<file path="src/rtl/tohost_pkg.sv">
// Shared definitions for the HTIF tohost monitor: state encoding, default
// tohost address, result codes and the byte-strobe merge helper.
package tohost_pkg;

  typedef enum logic [2:0] {
    S_IDLE = 3'd0,
    S_RUN  = 3'd1,
    S_PASS = 3'd2,
    S_FAIL = 3'd3,
    S_TOUT = 3'd4
  } state_e;

  localparam logic [31:0] TOHOST_ADDR_DEF = 32'h0000_1000;
  localparam logic [31:0] PASS_CODE       = 32'h0000_0001;
  localparam logic [31:0] RESULT_NONE     = 32'h0000_0000;

  // Replace each byte of old whose strobe is set with the matching data byte.
  function automatic logic [31:0] merge_bytes(input logic [31:0] old,
                                              input logic [31:0] data,
                                              input logic [3:0]  strb);
    merge_bytes = old;
    for (int i = 0; i < 4; i++)
      if (strb[i]) merge_bytes[8*i +: 8] = data[8*i +: 8];
  endfunction

endpackage

</file>
<file path="src/rtl/tohost_monitor.sv">
// Snoops data-memory writes for the tohost word, decodes pass/fail, enforces a
// RUN-cycle timeout and holds a sticky, registered result until reset.
module tohost_monitor
  import tohost_pkg::*;
#(
  parameter logic [31:0] TOHOST_ADDR = TOHOST_ADDR_DEF,
  parameter int          TIMEOUT     = 5000,
  parameter int          CNT_W       = 32
) (
  input  logic             clk,
  input  logic             rst,
  input  logic             wr_valid,
  output logic             wr_ready,
  input  logic [31:0]      wr_addr,
  input  logic [31:0]      wr_data,
  input  logic [3:0]       wr_strb,
  output logic             done,
  output logic             pass,
  output logic             fail,
  output logic             timeout,
  output logic [30:0]      fail_test,
  output logic [CNT_W-1:0] cycles
);

  localparam logic [CNT_W-1:0] TO_LAST = CNT_W'(TIMEOUT - 1);

  state_e           state_q;
  logic [31:0]      tohost_q;
  logic [CNT_W-1:0] cycles_q;
  logic [30:0]      fail_test_q;
  logic             wr_ready_q, done_q, pass_q, fail_q, timeout_q;

  logic        hit, decide;
  logic [31:0] tohost_d;
  logic        unused_addr;

  // Byte lanes come from the strobes, so the low address bits carry no meaning.
  assign unused_addr = ^wr_addr[1:0];

  assign hit      = wr_valid && wr_ready_q && (state_q == S_RUN) &&
                    (wr_addr[31:2] == TOHOST_ADDR[31:2]);
  assign tohost_d = merge_bytes(tohost_q, wr_data, wr_strb);
  assign decide   = hit && (tohost_d != RESULT_NONE);

  always_ff @(posedge clk) begin
    if (!rst) begin
      state_q     <= S_IDLE;
      tohost_q    <= '0;
      cycles_q    <= '0;
      fail_test_q <= '0;
      wr_ready_q  <= 1'b0;
      done_q      <= 1'b0;
      pass_q      <= 1'b0;
      fail_q      <= 1'b0;
      timeout_q   <= 1'b0;
    end else begin
      case (state_q)
        S_IDLE: begin
          state_q    <= S_RUN;
          wr_ready_q <= 1'b1;
        end
        S_RUN: begin
          if (cycles_q != '1) cycles_q <= cycles_q + CNT_W'(1);
          if (hit) tohost_q <= tohost_d;
          // A deciding write beats a timeout landing on the same edge.
          if (decide) begin
            done_q <= 1'b1;
            if (tohost_d == PASS_CODE) begin
              state_q <= S_PASS;
              pass_q  <= 1'b1;
            end else begin
              state_q     <= S_FAIL;
              fail_q      <= 1'b1;
              fail_test_q <= tohost_d[0] ? tohost_d[31:1] : '0;
            end
          end else if (cycles_q == TO_LAST) begin
            state_q   <= S_TOUT;
            done_q    <= 1'b1;
            timeout_q <= 1'b1;
          end
        end
        default: ;
      endcase
    end
  end

  assign wr_ready  = wr_ready_q;
  assign done      = done_q;
  assign pass      = pass_q;
  assign fail      = fail_q;
  assign timeout   = timeout_q;
  assign fail_test = fail_test_q;
  assign cycles    = cycles_q;

endmodule

</file>
<file path="config.mk">
export PLATFORM = ihp-sg13g2
export DESIGN_NAME = tohost_monitor
export DESIGN_NICKNAME = d
export VERILOG_FILES = /design/src/rtl/tohost_pkg.sv /design/src/rtl/tohost_monitor.sv
export SDC_FILE = /design/constraint.sdc
export NUM_CORES = 1
export LEC_CHECK = 0
export ABC_AREA = 1
export ABC_CLOCK_PERIOD_IN_PS = 2350
export BUFFER_PORTS_ARGS = -buffer_cell sg13g2_buf_4
export CAP_MARGIN = 15
export CORE_UTILIZATION = 35
export DETAILED_ROUTE_END_ITERATION = 7
export PLACE_DENSITY = 0.56
export RECOVER_POWER = 25
export SLEW_MARGIN = 10
export SYNTH_ARGS = -nofsm -noshare
export SYNTH_HDL_FRONTEND = slang
export SYNTH_SLANG_ARGS = --single-unit
</file>
<file path="constraint.sdc">
create_clock -name clk -period 2.35 [get_ports clk]
set_input_delay 0 -clock clk [delete_from_list [all_inputs] [get_ports clk]]
set_output_delay 0 -clock clk [all_outputs]
set_load 0.01 [all_outputs]
</file>
==> results of run 1 <==
timing repair:
action / in CTS / in global routing
hold buffers: 3 / 0
endpoints found under the hold margin: 6 / 0
resized for setup: 0 / 0
through the flow:
stage,setup slack [ps],cell area [um2]
after CTS,260,13600
after global routing,41.3,13400
after floorplan,532,10800
after global placement,332,12800
after detailed placement,280,12800
final,301,13400
metal layers:
layer / share of wire [%] / routed length [um] / vias to the layer above / global-route usage, %
Metal1: - / - / 2787 / -
Metal2: 53 / 11500 / 2092 / 17.2
Metal3: 46 / 10100 / 34 / 11.8
Metal4: 1.2 / 260 / 0 / 0.0956
Metal5: 0 / 0 / - / 0
synthesized netlist by cell type:
cell	instances	area (um2)
nand2b_1	4	36.3
nand3_1	9	81.6
nor2b_2	1	12.7
inv_1	104	566
or4_1	1	14.5
nor2_1	51	370
nand2_2	10	109
a21oi_1	96	871
nand2_1	136	987
nor3_1	12	109
and3_1	1	12.7
nor2b_1	19	172
nor4_1	14	152
nand4_1	15	163
dfrbpq_1	103	5050
tiehi	1	7.26
inv_2	1	7.26
or3_1	1	12.7
o21ai_1	50	454
nor3_2	5	81.6
nor2_2	4	43.5
buf_16	2	90.7
mux2_1	1	18.1
xnor2_1	6	87.1
buf_1	34	247
buf_8	3	70.8
a21oi_2	10	145
buf_2	1	9.07
and2_1	6	54.4
xor2_1	1	14.5
nand3b_1	2	25.4
state kept, by name, indices dropped and copies added (netlist names):
| signal | flops |
|---|---|
| state_q | 3 |
| timeout | 1 |
| tohost_q | 32 |
| cycles | 32 |
| fail_test | 31 |
| pass | 1 |
| done | 1 |
| fail | 1 |
| wr_ready | 1 |
path summary, 6_finish.rpt:
kind	from	to
hold reg to reg	tohost_q[24]	tohost_q[24]
hold / removal	wr_data[16]	fail_test[15]
setup reg to reg	cycles[8]	cycles[5]
setup / recovery	cycles[8]	cycles[5]
critical path: stages, from the launching register on:
cell      delay [ps]
dfrbpq_1         230
nand2_1          170
nor2_1            80
nand4_1          210
nor3_2           200
nand4_1          190
buf_1            140
nor3_2           110
nand4_1          150
nand2_2          100
buf_2            180
o21ai_1           80
a21oi_1           70
area by class of cell:
class / instances / area, um2
sequential: 103 / 5050
multi-input combinational: 455 / 4030
inverter: 105 / 573
clock inverter: 9 / 49.0
fill: 1736 / 14700
clock buffer: 17 / 749
timing repair buffer: 191 / 2260
tie: 103 / 748
cell families after synthesis:
family / Yosys count / synth area share (%)
AND/OR/NAND/NOR: 291 / 24.2
AO/OA/AOI/OAI: 156 / 14.6
buffers and inverters: 145 / 9.84
flip-flops: 103 / 50.1
XOR/XNOR: 7 / 1.01
multiplexers: 1 / 0.180
other: 1 / 0.0721
report_power, final:
group,total (mW),switching (mW),internal (mW)
logic,0.196,0.105,0.0905
registers,2.38,0.00244,2.38
clock network,1.57,0.536,1.03
total,4.14,0.644,3.50
==> summary.txt, run 1 <==
Global routing
  – GRT Total Usage: 7.13%
  – Antenna violations before repair: 0
  – First-pass GRT wire length: 33.8 mm
  – Vias in the first global route: 5283
  – Total grt overflow: 0
  – Largest net degree at the start of global routing: 17

Worst setup path
  – Crit-path max FO: 8
  – CP Class: reg -> reg
  – Startpoint types: flop
  – Worst path arrival time: 2220 ps
  – Cells on worst reg2reg path: 12
  – Crit path required time: 2520 ps
  – Crit. End Element: flop
  – FF-to-FF setup slack: 300 ps

Final layout
  – Fin cells: 983
  – Final Util: 47.9%
  – Layout cell share with drive strength beyond 1: 14.9%
  – # diodes: 0
  – Most common library cell in the layout ignoring fill and taps: nand2_1
  – Layout area overhead: 33.5%
  – Nets: 1047
  – Most frequent cells in the layout: 136 x nand2_1, 113 x inv_1, 103 x dfrbpq_1, 103 x tiehi, 96 x a21oi_1

Clock network
  – Htree depth: 4
  – Post-CTS setup buffer count: 0
  – CTS Buffer Depth: 2
  – Reg clk slew, reported paths: 30 ps
  – CTS tree: built
  – CTS Root Cell: buf_8
  – # clock sinks: 103
  – CTS Buf Count: 17
  – Worst-Skew Late Latency: 300 ps

Outcome
  – Outcome: finished, violations left
  – Violated checks: fanout limit

Routing
  – 1st-iter DRT viols: 180
  – DR WL/cell: 22.2 um
  – Vias: 4913
  – Routed WL: 21.8 mm
  – Vias/cell: 5.00
  – Final ANT Viol Nets: 0
  – Post-route DRC: 0
  – Pre-Repair DR Iteration Count: 4

Die
  – Initial Util: 35.8%
  – Die W: 205 um
  – Die Height: 205 um
  – Die footprint: 41900 um2
  – Core area: 28100 um2
  – # rows: 44
  – N_taps: 0
  – Number of I/O pins: 139

Timing
  – Worst Skew: 5.22 ps
  – Relative slew slack: 85.2%
  – Max Fclk: 488 MHz
  – RSZ-0062 raised after global routing: no
  – Fin Hold WS: 29.6 ps
  – Period utilisation layout: 87.2%
  – Min Clock Period, post-route: 2050 ps
  – Setup-failing EPs final: 0
  – Max-fanout violation count: 1
  – Setup TNS: 0 ps
  – Hold Vio Cnt, Final: 0
  – Worst slew pin tran: 372 ps
  – Max-slew violations: 0

Worst hold path
  – Worst min path class: in -> reg
  – WHS Path Cells: 5

Synth
  – Synthesized area: 10100 um2
  – Mean Syn Cell Area: 14.3 um2
  – Cells after synthesis: 704
  – #FFs+latches synth: 103
  – Syn. warnings: 1
  – Sequential area share after synthesis: 50.1%
  – Yosys cell types: 31

Placed design
  – Number of port buffers: 136
  – Placed insts: 954
  – RD Place Congestion: 0.493
  – DP Wirelength: 17.8 mm

Power and ir drop
  – Leak pwr: 975 nW
  – VDD IR max: 7070 uV
  – Total power: 4.14 mW
  – Pwr dens: 308 nW/um2

Run
  – Max-cap violations: 0
(Power assumes the default switching activity.)
==> run 2, diff against run 1 <==
--- a/config.mk
+++ b/config.mk
@@ -11,6 +11,7 @@
 export CAP_MARGIN = 15
 export CORE_UTILIZATION = 35
 export DETAILED_ROUTE_END_ITERATION = 7
+export MAX_ROUTING_LAYER = Metal4
 export PLACE_DENSITY = 0.56
 export RECOVER_POWER = 25
 export SLEW_MARGIN = 10
==> run 2 against run 1 <==
Net effect: sequential cell count did not move; the run still ends with fanout limit unresolved; worst setup slack improved by 14 ps; routed wire length fell by 0.10%; global-route usage rose by 2.7 points; highest routed layer unchanged; power barely moved; cell count did not move; first-iteration DRC count fell by 10%; critical path depth did not move; via count fell by 0.37%.
==> summary.txt, run 2 (synthesis gave the netlist of run 1 again) <==
Routing
  – Final ANT Viol Nets: 0
  – Vias: 4895
  – Vias/cell: 4.98
  – 1st-iter DRT viols: 162
  – DR WL/cell: 22.2 um
  – Pre-Repair DR Iteration Count: 4
  – Routed WL: 21.8 mm
  – Post-route DRC: 0

Die
  – Core area: 28100 um2
  – Die footprint: 41900 um2
  – Number of I/O pins: 139
  – Die Height: 205 um
  – N_taps: 0
  – # rows: 44
  – Initial Util: 35.8%
  – Die W: 205 um

Timing
  – Hold Vio Cnt, Final: 0
  – Period utilisation layout: 86.6%
  – Max-slew violations: 0
  – Max Fclk: 492 MHz
  – Final setup margin: 316 ps
  – Worst slew pin tran: 362 ps
  – RSZ-0062 raised after global routing: no
  – Worst Skew: 3.81 ps
  – Setup TNS: 0 ps
  – Min Clock Period, post-route: 2030 ps
  – Setup-failing EPs final: 0
  – Max-fanout violation count: 1
  – Relative slew slack: 85.6%
  – Fin Hold WS: 30.2 ps

Placed design
  – Placed insts: 954
  – RD Place Congestion: 0.610
  – DP Wirelength: 17.8 mm
  – Placement Cell Area: 12800 um2
  – Pre-CTS WS: 280 ps
  – Number of port buffers: 136

Global routing
  – Antenna violations before repair: 0
  – Most used routing layer: Metal2
  – Routing usage on Metal4: 0.319%
  – Grt Metal2 use: 16.7%
  – First-pass GRT wire length: 33.8 mm
  – GRT Total Usage: 9.87%
  – Largest net degree at the start of global routing: 17
  – Total grt overflow: 0
  – Grt Metal3 use: 12.0%
  – Vias in the first global route: 5320

Outcome
  – Outcome: finished, violations left
  – Violated checks: fanout limit

Final layout
  – Final Util: 47.9%
  – Multi-input combinational cell area: 4030 um2
  – Most frequent cells in the layout: 136 x nand2_1, 113 x inv_1, 103 x dfrbpq_1, 103 x tiehi, 96 x a21oi_1
  – Nets: 1047
  – Layout area overhead: 33.5%
  – Final instance area: 13400 um2
  – Layout cell share with drive strength beyond 1: 14.9%
  – Register Area: 5050 um2
  – Most common library cell in the layout ignoring fill and taps: nand2_1
  – Fillers: 1736
  – # diodes: 0
  – Fin cells: 983

Power and ir drop
  – Total power: 4.15 mW
  – Switching Power: 646 uW
  – Clock power share: 37.9%
  – Logic pwr share: 4.7%
  – Reg power frac: 57.4%
  – Sw Share: 15.6%
  – Int Power: 3.50 mW
  – Pwr dens: 308 nW/um2
  – VDD IR max: 7030 uV
  – Leak pwr: 975 nW

Clock network
  – Htree depth: 4
  – CTS Root Cell: buf_8
  – CTS Buf Count: 17
  – Reg clk slew, reported paths: 30 ps
  – # clock sinks: 103
  – Worst-Skew Late Latency: 300 ps
  – Post_cts resized: 0
  – CTS tree: built
  – CTS Buffer Depth: 2

Worst setup path
  – Startpoint types: flop
  – Worst path max stage delay: 230 ps
  – Crit path required time: 2530 ps
  – CP Class: reg -> reg
  – Crit-path max FO: 8
  – Worst path arrival time: 2210 ps
  – CP most frequent cell: nand4_1
  – Crit. End Element: flop
  – Crit-path slowest cell: dfrbpq_1
  – CP cell instances: nand2_1 > nor2_1 > nand4_1 > nor3_2 > nand4_1 > buf_1 > nor3_2 > nand4_1 > nand2_2 > buf_2 > o21ai_1 > a21oi_1

Worst hold path
  – Worst min path class: in -> reg

Run
  – Max-cap violations: 0
-- run 2: cell counts in the layout (fill, tap and decap cells not counted) --
No cell type changed its count.
-- run 2: final timing paths --
path         cells past startpoint  slack (ps)         start             to
min reg2reg                      2         290  tohost_q[24]   tohost_q[24]
min                              5          30   wr_data[28]  fail_test[27]
max                             12         320     cycles[8]      cycles[5]
max reg2reg                     12         320     cycles[8]      cycles[5]
-- run 2: worst max-delay path, delay by kind of cell, from the launching register on --
family          cells  cell delay, ps
flops               1             230
compound gates      2             150
buf+inv             2             310
simple gates        8            1210
-- run 2: per-layer routing --
layer / vias up / wire length [um]
Metal1: 2784 / -
Metal4: 0 / 318
Metal2: 2073 / 11400
Metal3: 38 / 10000
Metal5: - / 0
-- run 2: power groups by stage --
stage	Combinational, mW	Clock, mW	Sequential, mW
2_1_floorplan	0.104	0	2.40
3_3_place_gp	0.192	0	2.40
3_5_place_dp	0.193	0	2.40
4_1_cts	0.197	1.61	2.38
5_1_grt	0.220	1.67	2.38
6_report	0.195	1.57	2.38
-- run 2: layout make-up --
class | count | area share, %
Clock buffer | 17 | 5.57
Clock inverter | 9 | 0.364
Inverter | 105 | 4.26
Multi-Input combinational cell | 455 | 30.0
Sequential cell | 103 | 37.5
Tie cell | 103 | 5.56
Timing Repair Buffer | 191 | 16.8
-- run 2: timing repair --
action                                 in CTS  in global routing
setup buffers                               0                  0
endpoints found under the hold margin       6                  0
hold buffers                                3                  0
setup endpoints to repair                   0                  0
==> run 3, diff against run 2 <==
--- a/config.mk
+++ b/config.mk
@@ -9,8 +9,10 @@
 export ABC_CLOCK_PERIOD_IN_PS = 2350
 export BUFFER_PORTS_ARGS = -buffer_cell sg13g2_buf_4
 export CAP_MARGIN = 15
+export CORE_ASPECT_RATIO = 0.8
 export CORE_UTILIZATION = 35
 export DETAILED_ROUTE_END_ITERATION = 7
+export HOLD_SLACK_MARGIN = 0.06
 export MAX_ROUTING_LAYER = Metal4
 export PLACE_DENSITY = 0.56
 export RECOVER_POWER = 25
==> run 3 against run 2 <==
Net effect: the run still ends with fanout limit unresolved; worst setup slack got worse by 20 ps; register-to-register slack got worse by 20 ps; die area increased by 0.18%; clock skew increased by 1.5 ps; sequential power about the same; final area increased by 3.1%; critical path depth increased by 1; critical path type unchanged; critical endpoint is now cycles[10].
==> summary.txt, run 3 (synthesis gave the netlist of run 1 again) <==
Global routing
  – Vias in the first global route: 5460
  – Largest net degree at the start of global routing: 17
  – First-pass GRT wire length: 34.3 mm
  – Total grt overflow: 0
  – Antenna violations before repair: 0
  – GRT Total Usage: 10.1%

Routing
  – Final ANT Viol Nets: 0
  – Metal2 WL: 10.1 mm
  – Metal3 wire len: 12.1 mm
  – Post-route DRC: 0
  – Routed WL: 22.3 mm
  – 1st-iter DRT viols: 172
  – Routed wl Metal4: 165 um
  – DR WL/cell: 22.0 um
  – Pre-Repair DR Iteration Count: 4
  – Vias: 5073
  – Vias/cell: 5.01

Power and ir drop
  – Logic pwr share: 5.3%
  – Clock power share: 37.5%
  – Sw Share: 15.5%
  – VDD IR max: 8410 uV
  – Total power: 4.16 mW
  – Switching Power: 644 uW
  – Pwr dens: 300 nW/um2
  – Reg power frac: 57.2%
  – Leak pwr: 950 nW
  – Int Power: 3.52 mW

Final layout
  – Layout area overhead: 37.7%
  – Fin cells: 1012
  – Most frequent cells in the layout: 136 x nand2_1, 112 x inv_1, 103 x dfrbpq_1, 103 x tiehi, 96 x a21oi_1
  – Layout cell share with drive strength beyond 1: 14.8%
  – Nets: 1076
  – Final instance area: 13900 um2
  – # diodes: 0
  – Fillers: 1669
  – Most common library cell in the layout ignoring fill and taps: nand2_1
  – Final Util: 49.8%

Timing
  – Hold Vio Cnt, Final: 0
  – Relative slew slack: 87.7%
  – Setup-failing EPs final: 0
  – Period utilisation layout: 87.4%
  – Worst slew pin tran: 309 ps
  – Setup TNS: 0 ps
  – Max Fclk: 487 MHz
  – RSZ-0062 raised after global routing: no
  – Max-slew violations: 0
  – Max-fanout violation count: 1
  – Worst Skew: 5.27 ps
  – Min Clock Period, post-route: 2050 ps

Die
  – Die Height: 187 um
  – Die W: 225 um
  – N_taps: 0
  – Initial Util: 36.1%
  – Die footprint: 41900 um2
  – Core area: 27900 um2
  – Number of I/O pins: 139
  – # rows: 39

Placed design
  – Placement Cell Area: 12800 um2
  – DP Wirelength: 18.2 mm
  – Placed insts: 961
  – RD Place Congestion: 0.723
  – Number of port buffers: 136

Clock network
  – # clock sinks: 103
  – Worst-Skew Late Latency: 300 ps
  – CTS tree: built
  – Reg clk slew, reported paths: 30 ps
  – CTS Buffer Depth: 2
  – CTS Buf Count: 17
  – Htree depth: 4
  – CTS Root Cell: buf_8

Worst setup path
  – Crit path required time: 2530 ps
  – Startpoint types: flop
  – Crit. End Element: flop
  – CP cell instances: nand2_2 > nor3_2 > nand4_1 > nor3_2 > nand4_1 > nor2_2 > nand3_1 > nor3_2 > nor2_1 > buf_4 > buf_1 > a21oi_1 > nor2_1
  – Worst path arrival time: 2240 ps
  – CP most frequent cell: nor3_2
  – CP Class: reg -> reg
  – Crit-path slowest cell: nand4_1
  – R2R Path Start: cycles[0]
  – Crit-path max FO: 7
  – Worst path max stage delay: 270 ps
  – CP Launch Point: cycles[0]

Outcome
  – Violated checks: fanout limit
  – Outcome: finished, violations left

Worst hold path
  – Hold path start: wr_strb[2]
  – Worst min path class: in -> reg

Run
  – Max-cap violations: 0
-- run 3: layout make-up --
| type | instances | area (um2) | share of cell area [%] |
|---|---|---|---|
| clock buffer | 17 | 749 | 5.40 |
| clock inverter | 9 | 49.0 | 0.353 |
| inverter | 105 | 575 | 4.15 |
| multi-input combinational | 455 | 4040 | 29.1 |
| sequential | 103 | 5050 | 36.4 |
| tie | 103 | 748 | 5.39 |
| timing repair buffer | 220 | 2670 | 19.2 |
-- run 3: path summary, 6_finish.rpt --
kind                        end  slack (ps)  depth (start not counted)
hold / removal    fail_test[18]          80                          5
hold reg to reg    tohost_q[17]         290                          2
setup reg to reg     cycles[10]         300                         13
setup / recovery     cycles[10]         300                         13
-- run 3: timing repair --
| action | in CTS | in global routing |
|---|---|---|
| setup buffers | 0 | 1 |
| hold buffers | 24 | 0 |
| gates resized for setup | 0 | 3 |
| endpoints found under the setup margin | 0 | 27 |
| hold endpoints to repair | 49 | 0 |
-- run 3: power by group through the flow --
stage | sequential, mW | combinational (mW) | clock (mW)
3_3_place_gp | 2.40 | 0.196 | 0
4_1_cts | 2.38 | 0.220 | 1.60
3_5_place_dp | 2.40 | 0.195 | 0
6_report | 2.38 | 0.220 | 1.56
5_1_grt | 2.38 | 0.246 | 1.66
2_1_floorplan | 2.40 | 0.104 | 0
-- run 3: critical path, delay by kind of cell, from the launching register on --
family | cells | cell delay, ps
AND/OR/NAND/NOR | 10 | 1440
buffers and inverters | 2 | 230
flip-flops | 1 | 210
AO/OA/AOI/OAI | 1 | 80
-- run 3: metal layers --
| layer | track usage, % | part of all wire, % |
|---|---|---|
| Metal3 | 14.1 | 54 |
| Metal4 | 0 | 0.74 |
| Metal2 | 14.8 | 45 |
| Metal5 | - | 0 |
-- run 3: metrics by stage --
stage	hold WS (ps)	worst slack, ps
2_1_floorplan	173	532
3_3_place_gp	188	299
3_5_place_dp	188	282
4_1_cts	62.3	89.1
5_1_grt	80.9	19.5
6_report	75.1	296
